File: src/rtl/eval_inverse_pipe.sv
// Readback-side inverse of the forward evaluator: recovers data_in2 from a forward
// result plus the data_in1/kernel_enable that produced it, through a 2-stage valid/ready pipe.
module eval_inverse_pipe #(
    parameter int CNT_W = 16
) (
    input  logic             clk,
    input  logic             rst,
    input  logic             in_valid,
    output logic             in_ready,
    input  logic [7:0]       in_result,
    input  logic [7:0]       in_data1,
    input  logic             in_kernel_en,
    output logic             out_valid,
    input  logic             out_ready,
    output logic [7:0]       out_data2,
    output logic [7:0]       out_data1,
    output logic [CNT_W-1:0] decode_count,
    output logic             busy
);

    function automatic logic [7:0] kernel_term(input logic ke, input logic [3:0] addr);
        logic [7:0] rom;
        case (addr)
            4'd0:    rom = 8'd57;
            4'd1:    rom = 8'd61;
            4'd2:    rom = 8'd22;
            4'd3:    rom = 8'd98;
            4'd4:    rom = 8'd121;
            4'd5:    rom = 8'd17;
            4'd6:    rom = 8'd13;
            default: rom = 8'd3;
        endcase
        return ke ? rom : 8'd0;
    endfunction

    // result = sub + ~d2, so ~(result - sub) yields d2 with all wrap discarded
    function automatic logic [7:0] recover(input logic [7:0] result, input logic [7:0] sub);
        logic [7:0] diff;
        diff = result - sub;
        return ~diff;
    endfunction

    logic             s1_en, s2_en;
    logic             vld_p1_q, vld_p1_d;
    logic [7:0]       result_p1_q, result_p1_d;
    logic [7:0]       data1_p1_q, data1_p1_d;
    logic [7:0]       sub_p1_q, sub_p1_d;
    logic             vld_p2_q, vld_p2_d;
    logic [7:0]       data2_p2_q, data2_p2_d;
    logic [7:0]       data1_p2_q, data1_p2_d;
    logic [CNT_W-1:0] cnt_q, cnt_d;

    always_comb begin
        s2_en       = !vld_p2_q || out_ready;
        s1_en       = !vld_p1_q || s2_en;
        vld_p1_d    = vld_p1_q;
        result_p1_d = result_p1_q;
        data1_p1_d  = data1_p1_q;
        sub_p1_d    = sub_p1_q;
        vld_p2_d    = vld_p2_q;
        data2_p2_d  = data2_p2_q;
        data1_p2_d  = data1_p2_q;
        cnt_d       = cnt_q;

        // stage 1: capture operands and precompute the forward-side subtrahend
        if (s1_en) begin
            vld_p1_d = in_valid;
            if (in_valid) begin
                result_p1_d = in_result;
                data1_p1_d  = in_data1;
                sub_p1_d    = kernel_term(in_kernel_en, in_data1[3:0]) + in_data1;
            end
        end

        // stage 2: recover data_in2
        if (s2_en) begin
            vld_p2_d = vld_p1_q;
            if (vld_p1_q) begin
                data2_p2_d = recover(result_p1_q, sub_p1_q);
                data1_p2_d = data1_p1_q;
            end
        end

        if (vld_p2_q && out_ready) begin
            cnt_d = cnt_q + CNT_W'(1);
        end
    end

    always_ff @(posedge clk or posedge rst) begin
        if (rst) begin
            vld_p1_q    <= 1'b0;
            result_p1_q <= '0;
            data1_p1_q  <= '0;
            sub_p1_q    <= '0;
            vld_p2_q    <= 1'b0;
            data2_p2_q  <= '0;
            data1_p2_q  <= '0;
            cnt_q       <= '0;
        end else begin
            vld_p1_q    <= vld_p1_d;
            result_p1_q <= result_p1_d;
            data1_p1_q  <= data1_p1_d;
            sub_p1_q    <= sub_p1_d;
            vld_p2_q    <= vld_p2_d;
            data2_p2_q  <= data2_p2_d;
            data1_p2_q  <= data1_p2_d;
            cnt_q       <= cnt_d;
        end
    end

    assign in_ready     = s1_en;
    assign out_valid    = vld_p2_q;
    assign out_data2    = data2_p2_q;
    assign out_data1    = data1_p2_q;
    assign decode_count = cnt_q;
    assign busy         = vld_p1_q || vld_p2_q;

endmodule

File: config.mk
export PLATFORM = asap7
export DESIGN_NAME = eval_inverse_pipe
export DESIGN_NICKNAME = d
export VERILOG_FILES = /design/src/rtl/eval_inverse_pipe.sv
export SDC_FILE = /design/constraint.sdc
export NUM_CORES = 1
export LEC_CHECK = 0
export BUFFER_PORTS_ARGS = -buffer_cell BUFx2_ASAP7_75t_R
export CELL_PAD_IN_SITES_DETAIL_PLACEMENT = 0
export CELL_PAD_IN_SITES_GLOBAL_PLACEMENT = 1
export CORE_MARGIN = 2.5
export CORE_UTILIZATION = 50
export CORNER = WC
export DETAILED_ROUTE_END_ITERATION = 6
export GPL_TIMING_DRIVEN = 0
export MAX_ROUTING_LAYER = M5
export PLACE_DENSITY_LB_ADDON = 0.1
export SLEW_MARGIN = 5
export SYNTH_ARGS = -nofsm -noshare
export SYNTH_HDL_FRONTEND = slang
export SYNTH_SLANG_ARGS = --single-unit
export TNS_END_PERCENT = 30
File: constraint.sdc
# times in ps, capacitances in fF
create_clock -name clk -period 1370 [get_ports clk]
set_clock_uncertainty 20 [all_clocks]
set_input_delay 205.5 -clock clk [delete_from_list [all_inputs] [get_ports clk]]
set_output_delay 205.5 -clock clk [all_outputs]
set_load 0.5 [all_outputs]
==> results of run 1 <==
-- where the power goes --
group | total, uW | internal, uW | switching [uW] | leakage [uW]
Clock | 27.6 | 14.0 | 13.5 | 0.0246
Sequential | 56.6 | 49.6 | 6.87 | 0.151
Combinational | 50.1 | 28.2 | 21.5 | 0.336
Total | 134 | 91.9 | 41.9 | 0.511
-- metrics by stage --
| step | setup WS [ps] | hold WS, ps | total power (uW) | instances |
|---|---|---|---|---|
| after global placement | 716.4 | 80.15 | 108.0 | 515 |
| after CTS | 736.1 | 77.50 | 135.8 | 532 |
| after global routing | 719.3 | 81.49 | 140.6 | 532 |
| after detailed placement | 714.1 | 80.88 | 108.8 | 517 |
| after floorplan | 770.0 | 78.22 | 94.12 | 391 |
| final | 736.4 | 77.92 | 134.4 | 532 |
-- synth_stat cells (all sizes together) --
master      n  area share
DFFASRHQN  58        0.46
INV        54       0.049
OA21       39       0.083
NAND2      27       0.049
XNOR2      20       0.067
AO21       19       0.035
BUF        15       0.026
NOR2       15       0.027
AND3       11       0.020
OR3        11       0.020
AND2       10       0.018
OR2        10       0.018
MAJ         6       0.016
FA          5       0.021
OA211       5       0.012
OAI21       5       0.012
AO32        3      0.0073
OR4         3      0.0064
OR5         3      0.0073
AND4        2      0.0043
AO211       2      0.0097
AOI211      2      0.0073
AOI21       2      0.0049
AND5        1      0.0024
AO221       1      0.0030
AO22        1      0.0027
AOI22       1      0.0030
NAND3       1      0.0033
NOR3        1      0.0033
TIEHI       1     0.00091
-- cells by family (layout without fill, tap and decap cells) --
kind of cell,after synthesis,count (layout),share of synthesized area
AND/OR/NAND/NOR,95,95,0.1804
XOR/XNOR,20,20,0.06721
adder cells (fa/ha/maj),11,11,0.03771
other,1,58,0.0009124
AO/OA/AOI/OAI,80,80,0.1800
buffers and inverters,69,140,0.07512
flip-flops,58,58,0.4586
-- area by class of cell --
class,instances,share of cell area
Buffer,15,0.02119
Multi-Input combinational cell,206,0.3814
Tie cell,58,0.04337
Clock buffer,14,0.02493
Timing Repair Buffer,56,0.07627
Sequential cell,58,0.3759
Inverter,54,0.04088
Clock inverter,1,0.001246
Tap cell,70,0.03490
-- routing by layer --
layer,global-route usage,up-vias
M1,-,1263
M2,0.1117,1806
M3,0.1079,144
M4,0.02050,40
M5,0.02404,0
M6,-,0
M7,-,-
-- worst register-to-register path, stage by stage (launching register included) --
cell	delay, ps
DFFASRHQNx1	93
INVx1	30
NAND2x1	31
MAJx2	51
MAJx2	48
MAJx2	45
MAJx2	46
FAx1	50
FAx1	48
XNOR2x2	53
XNOR2x2	52
AND2x2	30
AO21x1	34
-- state kept, by name, summed over array words and instances, names as in the netlist --
name          flops
out_data2         8
out_data1         8
sub_p1_q          8
vld_p1_q          1
result_p1_q       8
out_valid         1
data1_p1_q        8
decode_count     16
-- path summary, 6_finish.rpt --
check                              startpoint         endpoint  slack, ps  cells past startpoint
worst max-delay path              sub_p1_q[0]     out_data2[7]        736                     12
min in group asynchronous                 rst  decode_count[3]        101                      2
worst max register to register    sub_p1_q[0]     out_data2[7]        736                     12
worst min-delay path            data1_p1_q[1]     out_data1[1]         78                      2
max in group asynchronous                 rst      sub_p1_q[4]       1087                      4
worst min register to register  data1_p1_q[1]     out_data1[1]         78                      2
==> key figures, run 1 <==
Finish
  – Most frequent cells in the layout: BUFx2, DFFASRHQNx1, TIEHIx1
  – NumNets Final: 484
  – Core Util, Final: 0.6368
  – FF+latch area: 21.99 sq um
  – Cell area after layout: 58.50 sq um
  – ANT cells: 0
  – Share of cells above drive strength 1: 0.3853
  – Commonest non-fill, non-tap cell in the layout: BUFx2
  – Area of the multi-input gates: 22.31 sq um
  – Area grow syn2layout: 22.02%
  – Fillers: 539

Timing
  – Setup TNS: 0 ps
  – Tmin final: 633.6 ps
  – Fin crit share: 0.4625
  – Worst-Margin Slew: 115.2 ps
  – Final Hold Vio Count: 0
  – FMAX: 1.578 GHz
  – Pins Over Slew Limit: 0
  – Endpoints failing setup: 0
  – Normalized max-slew margin: 0.6400
  – Setup repair after global routing missed its margin: no

Hold path
  – Hold WC Path Type: reg -> reg

Job
  – Max-cap check violation count: 0

Routing
  – Final ANT Viol Nets: 0
  – Detail Route M3 WL: 462 um
  – Via count: 3253
  – Routed wire length: 950 um
  – Wl on M2: 350 um
  – 1st-iter DRT viols: 86
  – Max layer used: M5
  – DR vias/cell: 6.115
  – DR pass1 iterations: 4
  – DRC: 0
  – M4 wire length: 83 um
  – Drt wl/cell: 1.786 um

GRT
  – First-pass GRT wire length: 1503 um
  – Gr usage total: 0.07043
  – Total grt overflow: 0
  – Pin count of the biggest net entering global routing: 30
  – Vias in the first global route: 2953

Clock tree
  – Postcts setup bufs: 0
  – CTS-repair resized insts: 0
  – # clock sinks: 58
  – H-tree levels: 3
  – CTS Buf Count: 9
  – CTS tree: built
  – Worst skew pair latency: 93 ps
  – Clock transition at path regs: 44 ps
  – Post-CTS Hold Buffers: 0
  – Clk root buf: BUFx2
  – Clock Path Buffers: 2

Worst setup path
  – CP max FO: 3
  – Crit. End Element: flop
  – Delay of the slowest critical-path stage: 93 ps
  – Critical path class: reg -> reg
  – Slowest cell on crit path: DFFASRHQNx1
  – CP required: 1439 ps
  – Top cell by count, worst path: MAJx2
  – Critical path launch point type: flop
  – Crit-path leading delay family: adder cells
  – Crit path cell chain: INVx1 -> NAND2x1 -> MAJx2 -> MAJx2 -> MAJx2 -> MAJx2 -> FAx1 -> FAx1 -> XNOR2x2 -> XNOR2x2 -> AND2x2 -> AO21x1
  – Worst path buffer plus inverter count: 1
  – Crit path arrival time: 702 ps

Run status
  – Status: completed

Floorplan
  – Die height: 14.79 um
  – DIE AREA: 218.8 sq um
  – Row cnt: 35
  – IO Count: 56
  – Die width: 14.79 um
  – Initial core utilization: 0.5219
  – Area of the core: 91.85 sq um

Pwr
  – Power Dens Cells: 2297 mW/mm^2
  – P_leak: 0.5108 uW
  – Worst vdd ir: 887.1 uV

Synthesis
  – Post-Syn Area per Cell: 0.1435 sq um
  – Mapped Area: 47.94 sq um
  – Register area share after synthesis: 0.4586
  – Cells after Synth: 334
  – Ys Warns: 1
  – Synth Register Bits: 58
  – Distinct cells, synth: 32

Place
  – Gpl congestion: 0.5591
  – Cell area after placement: 56.96 sq um
  – PortBufs: 54
  – Detailed placer's ending HPWL: 755.8 um
No activity file was read; power rests on OpenSTA's default activity.
==> inputs of run 2 (changes only) <==
ABC_AREA = 1   (was default)
CORE_UTILIZATION = 46   (was 50)
clock period = 598 ps   (was 1370 ps; I/O delays follow)
==> run 2 against run 1 <==
Compared with the run above: sequential cell count did not move; critical path type unchanged; sequential power rose by 110%; non-clock buffer count up 10; critical path depth down 1; combinational power is 120% higher; fmax is 11% higher; via count is essentially flat; area after synthesis up 3.2%; synthesized cell count grew 7.5%; power rose by 120%.
==> key figures, run 2 <==
Run status
  – Status: completed

Floorplan
  – Initial core utilization: 0.4801
  – IO Count: 56
  – Die height: 15.37 um
  – DIE AREA: 236.2 sq um
  – Area of the core: 103.0 sq um
  – Row cnt: 37
  – Die width: 15.37 um

Finish
  – Most frequent cells in the layout: BUFx2, INVx1, DFFASRHQNx1, TIEHIx1, NOR2x1
  – ANT cells: 0
  – Share of cells above drive strength 1: 0.2954
  – Commonest non-fill, non-tap cell in the layout: BUFx2
  – Fillers: 598
  – NumNets Final: 522
  – Area grow syn2layout: 23.58%
  – Max reg flops: 16

Hold path
  – Hold_sp: in_data1[2]
  – Hold WC Path Type: in -> reg
  – Hold path endpoint: data1_p1_q[2]
  – WHS Path Cells: 2

Routing
  – 1st-iter DRT viols: 42
  – DR pass1 iterations: 2
  – DR vias/cell: 5.654
  – Via count: 3251
  – Detail Route M3 WL: 407 um
  – M4 wire length: 77 um
  – DRC: 0
  – Final ANT Viol Nets: 0
  – Routed wire length: 914 um
  – Drt wl/cell: 1.590 um
  – Wl on M2: 375 um

Worst setup path
  – CP max FO: 3
  – Worst reg2reg path depth: 11
  – Crit path arrival time: 615 ps
  – RR Endpoint: out_data2[7]
  – Crit. End Element: flop
  – Delay of the slowest critical-path stage: 119 ps
  – Crit path cell chain: NOR2x1 -> AO21x1 -> AOI22x1 -> OA21x2 -> OA22x2 -> FAx1 -> FAx1 -> XOR2x2 -> XNOR2x2 -> NOR2x1 -> AO21x1
  – Slowest cell on crit path: DFFASRHQNx1
  – Reg2reg start: sub_p1_q[0]
  – R2R Setup Slk: 29 ps
  – CP required: 643 ps
  – Critical path launch point type: flop
  – Critical path class: reg -> reg

Clock tree
  – Worst skew pair latency: 92 ps
  – CTS tree: built
  – Clock transition at path regs: 43 ps
  – # clock sinks: 58
  – Clock Path Buffers: 2
  – H-tree levels: 3
  – CTS Buf Count: 9
  – Clk root buf: BUFx2

Synthesis
  – Post-Syn Area per Cell: 0.1378 sq um
  – Synth async-reset ratio: 1.000
  – Distinct cells, synth: 35
  – Count leader, synth: INVx1
  – Register area share after synthesis: 0.4444
  – Cells after Synth: 359
  – Synth area leaders: DFFASRHQNx1, NOR2x1, AO21x1, XOR2x2, INVx1
  – Post-synth top flop: DFFASRHQNx1
  – Mapped Area: 49.47 sq um
  – Synth Register Bits: 58
  – Yosys top cell by area: DFFASRHQNx1
  – Post-synth top cells: INVx1, DFFASRHQNx1, NOR2x1, AO21x1, NAND2x1
  – Ys Warns: 1
  – Synth top area share: 0.4444

Timing
  – Setup TNS: 0 ps
  – Pins Over Slew Limit: 0
  – Hold WS: 6.643 ps
  – Final Hold Vio Count: 0
  – Worst-Margin Slew: 109.7 ps
  – Endpoints failing setup: 0
  – Tmin final: 569.3 ps
  – Normalized max-slew margin: 0.6571
  – Fin crit share: 0.9519
  – FMAX: 1.757 GHz
  – Setup repair after global routing missed its margin: no

GRT
  – Pin count of the biggest net entering global routing: 26
  – Gr usage total: 0.06303
  – Total grt overflow: 0
  – Vias in the first global route: 3085
  – First-pass GRT wire length: 1456 um

Pwr
  – Worst vdd ir: 2099 uV
  – Power Dens Cells: 4806 mW/mm^2
  – P_leak: 0.5425 uW

Place
  – PortBufs: 51
  – Gpl congestion: 0.5744
  – Detailed placer's ending HPWL: 751.9 um

Job
  – Max-cap check violation count: 0
run 2: cell types whose count changed after synthesis, moves of 13 or more:
cell	change
NOR2x1	+40
OA21x2	-32
AO21x1	+26
XOR2x2	+19
XNOR2x2	-17
INVx1	+13
run 2: power by group:
part	internal, uW	switching [uW]
logic	59.4	50.9
clock network	30.3	31.4
registers	106	15.2
run 2: area by class of cell:
class | instances | area, sq um | area share
tie | 58 | 2.537 | 0.04150
clock inverter | 1 | 0.07290 | 0.001192
tap | 74 | 2.158 | 0.03530
sequential | 58 | 21.99 | 0.3596
buffer | 12 | 1.094 | 0.01789
timing repair buffer | 69 | 5.482 | 0.08967
clock buffer | 15 | 1.429 | 0.02337
inverter | 70 | 3.164 | 0.05175
multi-input combinational | 218 | 23.21 | 0.3797
run 2: timing repair:
item / CTS / global route
resized for setup: 0 / 0
hold endpoints to repair: 14 / 6
hold buffers: 6 / 6
endpoints found under the setup margin: 0 / 1
setup buffers: 0 / 4
run 2: layer usage:
metal	part of all wire	global-route usage	vias to the layer above
M3	0.45	0.08720	134
M6	0	-	0
M7	0	-	-
M2	0.41	0.1082	1760
M5	0.058	0.02203	0
M4	0.084	0.02096	45
M1	-	-	1312
run 2: worst max path at each step:
stage	start	to	slack (ps)
finish	sub_p1_q[0]	out_data2[7]	29
global route	result_p1_q[0]	out_data2[7]	5
CTS	sub_p1_q[1]	out_data2[7]	15
detailed placement	sub_p1_q[1]	out_data2[7]	18
global placement	sub_p1_q[1]	out_data2[7]	19
floorplan	sub_p1_q[1]	out_data2[7]	40
run 2: critical path: cells and delay by family, from the launching register on:
family          cells  cell delay, ps
compound gates      5             158
xor+xnor            2             114
flops               1             119
fa+ha+maj           2              87
simple gates        2              46
run 2: cells by family after synthesis:
kind of cell	Yosys count	share of synthesized area
simple gates	112	0.2157
fa+ha+maj	6	0.02328
buf+inv	82	0.08547
xor+xnor	21	0.06808
compound gates	79	0.1621
other cells	1	0.0008842
flops	58	0.4444
run 2: stage by stage:
step | setup WS, ps | cell area, sq um | power, uW | cells | utilization
floorplan | 40.42 | 51.96 | 204.2 | 416 | -
global placement | 19.28 | 57.84 | 232.3 | 541 | 0.5613
detailed placement | 17.61 | 58.45 | 234.2 | 543 | 0.5673
CTS | 14.75 | 60.39 | 295.2 | 565 | 0.5861
global route | 5.048 | 61.13 | 306.9 | 575 | 0.5933
finish | 28.74 | 61.13 | 293.8 | 575 | 0.5933
==> inputs of run 3 (changes only) <==
CELL_PAD_IN_SITES_DETAIL_PLACEMENT = 1   (was 0)
CELL_PAD_IN_SITES_GLOBAL_PLACEMENT = 2   (was 1)
CORE_UTILIZATION = 38   (was 46)
==> run 3 against run 2 <==
Compared with the run above: sequential cell count did not move; hold slack improved by 2.2 ps; fmax fell by 0.26%; power rose by 6.5%; worst setup slack got worse by 1.5 ps; sequential share of layout area barely moved; wire length rose by 9.7%; sequential power barely moved; largest power group unchanged.
==> key figures, run 3 (same netlist as run 2, synthesis figures left out) <==
Run status
  – Status: completed

Worst setup path
  – Critical path launch point type: flop
  – CP required: 637 ps
  – CP max FO: 3
  – Crit. End Element: flop
  – Critical path class: reg -> reg
  – Crit path arrival time: 609 ps

Finish
  – Fillers: 884
  – ANT cells: 0
  – Max reg flops: 16
  – Most frequent cells in the layout: INVx1, BUFx2, DFFASRHQNx1, TIEHIx1, NOR2x1
  – Core Util, Final: 0.4866
  – NumNets Final: 511
  – Commonest non-fill, non-tap cell in the layout: INVx1
  – Share of cells above drive strength 1: 0.2781
  – Cell area after layout: 61.09 sq um
  – Area grow syn2layout: 23.49%

Floorplan
  – IO Count: 56
  – Area of the core: 125.5 sq um
  – DIE AREA: 269.3 sq um
  – Die height: 16.41 um
  – Initial core utilization: 0.3941
  – Row cnt: 41
  – Die width: 16.41 um

Clock tree
  – Worst skew pair latency: 88 ps
  – Clock transition at path regs: 30 ps
  – CTS tree: built
  – # clock sinks: 58
  – H-tree levels: 3
  – Clk root buf: BUFx4
  – CTS-repair resized insts: 0
  – Clock Path Buffers: 2
  – CTS Buf Count: 9

Timing
  – Fin crit share: 0.9544
  – Setup TNS: 0 ps
  – Setup repair after global routing missed its margin: no
  – Normalized max-slew margin: 0.6553
  – Final Hold Vio Count: 0
  – Worst-Margin Slew: 110.3 ps
  – Endpoints failing setup: 0
  – Tmin final: 570.7 ps
  – Hold WS: 8.864 ps
  – FMAX: 1.752 GHz
  – Pins Over Slew Limit: 0

Routing
  – Drt wl/cell: 1.757 um
  – 1st-iter DRT viols: 61
  – DR pass1 iterations: 2
  – DR vias/cell: 5.636
  – Routed wire length: 1003 um
  – DRC: 0
  – Via count: 3218
  – Final ANT Viol Nets: 0

GRT
  – Vias in the first global route: 3182
  – Total grt overflow: 0
  – First-pass GRT wire length: 1597 um
  – Gr usage total: 0.06109
  – Pin count of the biggest net entering global routing: 28

Pwr
  – P_leak: 0.5455 uW
  – Power Dens Cells: 5123 mW/mm^2
  – Worst vdd ir: 1131 uV
  – Final Power: 312.9 uW

Job
  – Max-cap check violation count: 0

Place
  – Gpl congestion: 0.5625
  – PortBufs: 51
  – Cell area after placement: 58.68 sq um
  – Detailed placer's ending HPWL: 828.1 um

Hold path
  – Hold WC Path Type: in -> reg
## run 3: cell count changes in the layout (fill, tap and decap cells not counted)
cell	change
BUFx2	-23
BUFx4	+9
BUFx8	+2
BUFx10	+1
INVx3	-1
## run 3: layer usage
layer	vias to the layer above	track usage	routed length [um]
M5	0	0.02492	73
M4	48	0.02035	76
M6	0	-	0
M1	1289	-	-
M3	110	0.08289	436
M2	1771	0.1033	417
M7	-	-	0
## run 3: area by class of cell
type | count | area (sq um) | area share
repair buffers | 58 | 4.680 | 0.07661
well taps | 82 | 2.391 | 0.03914
multi-input cells | 218 | 23.21 | 0.3800
inverters | 70 | 3.164 | 0.05179
clock buffers | 15 | 2.027 | 0.03317
tie cells | 58 | 2.537 | 0.04153
flip-flops and latches | 58 | 21.99 | 0.3599
plain buffers | 12 | 1.094 | 0.01790
## run 3: power breakdown
group	internal, uW	total (uW)	switching (uW)
Combinational	58.7	110	50.9
Clock	49.5	80.8	31.3
Sequential	107	122	15.4
Total	215	313	97.7
## run 3: critical path, stage by stage, from the launching register on
cell	delay [ps]
DFFASRHQNx1	102
INVx1	37
AOI22x1	31
AOI22x1	31
OA21x2	36
OA22x2	42
FAx1	44
FAx1	44
XOR2x2	60
XNOR2x2	54
NOR2x1	15
AO21x1	25
## run 3: per-stage QoR
stage	worst slack [ps]	std cells
after floorplan	40.42	416
after global placement	17.25	549
after detailed placement	16.57	551
after CTS	13.70	567
after global routing	5.250	571
final	27.28	571
## run 3: final timing paths
check                               startpoint         endpoint  slack, ps  depth (start not counted)
min in group asynchronous                  rst  decode_count[2]         19                          3
worst max register to register  result_p1_q[1]     out_data2[7]         27                         11
worst min register to register     sub_p1_q[0]      sub_p1_q[0]         74                          1
worst min-delay path              in_result[6]   result_p1_q[6]          9                          2
max in group asynchronous                  rst  decode_count[9]        450                          4
worst max-delay path            result_p1_q[1]     out_data2[7]         27                         11
## run 3: repair_timing
action,in CTS,in global routing
setup buffers,0,4
setup endpoints to repair,0,1
endpoints found under the hold margin,10,0
hold buffers,1,0
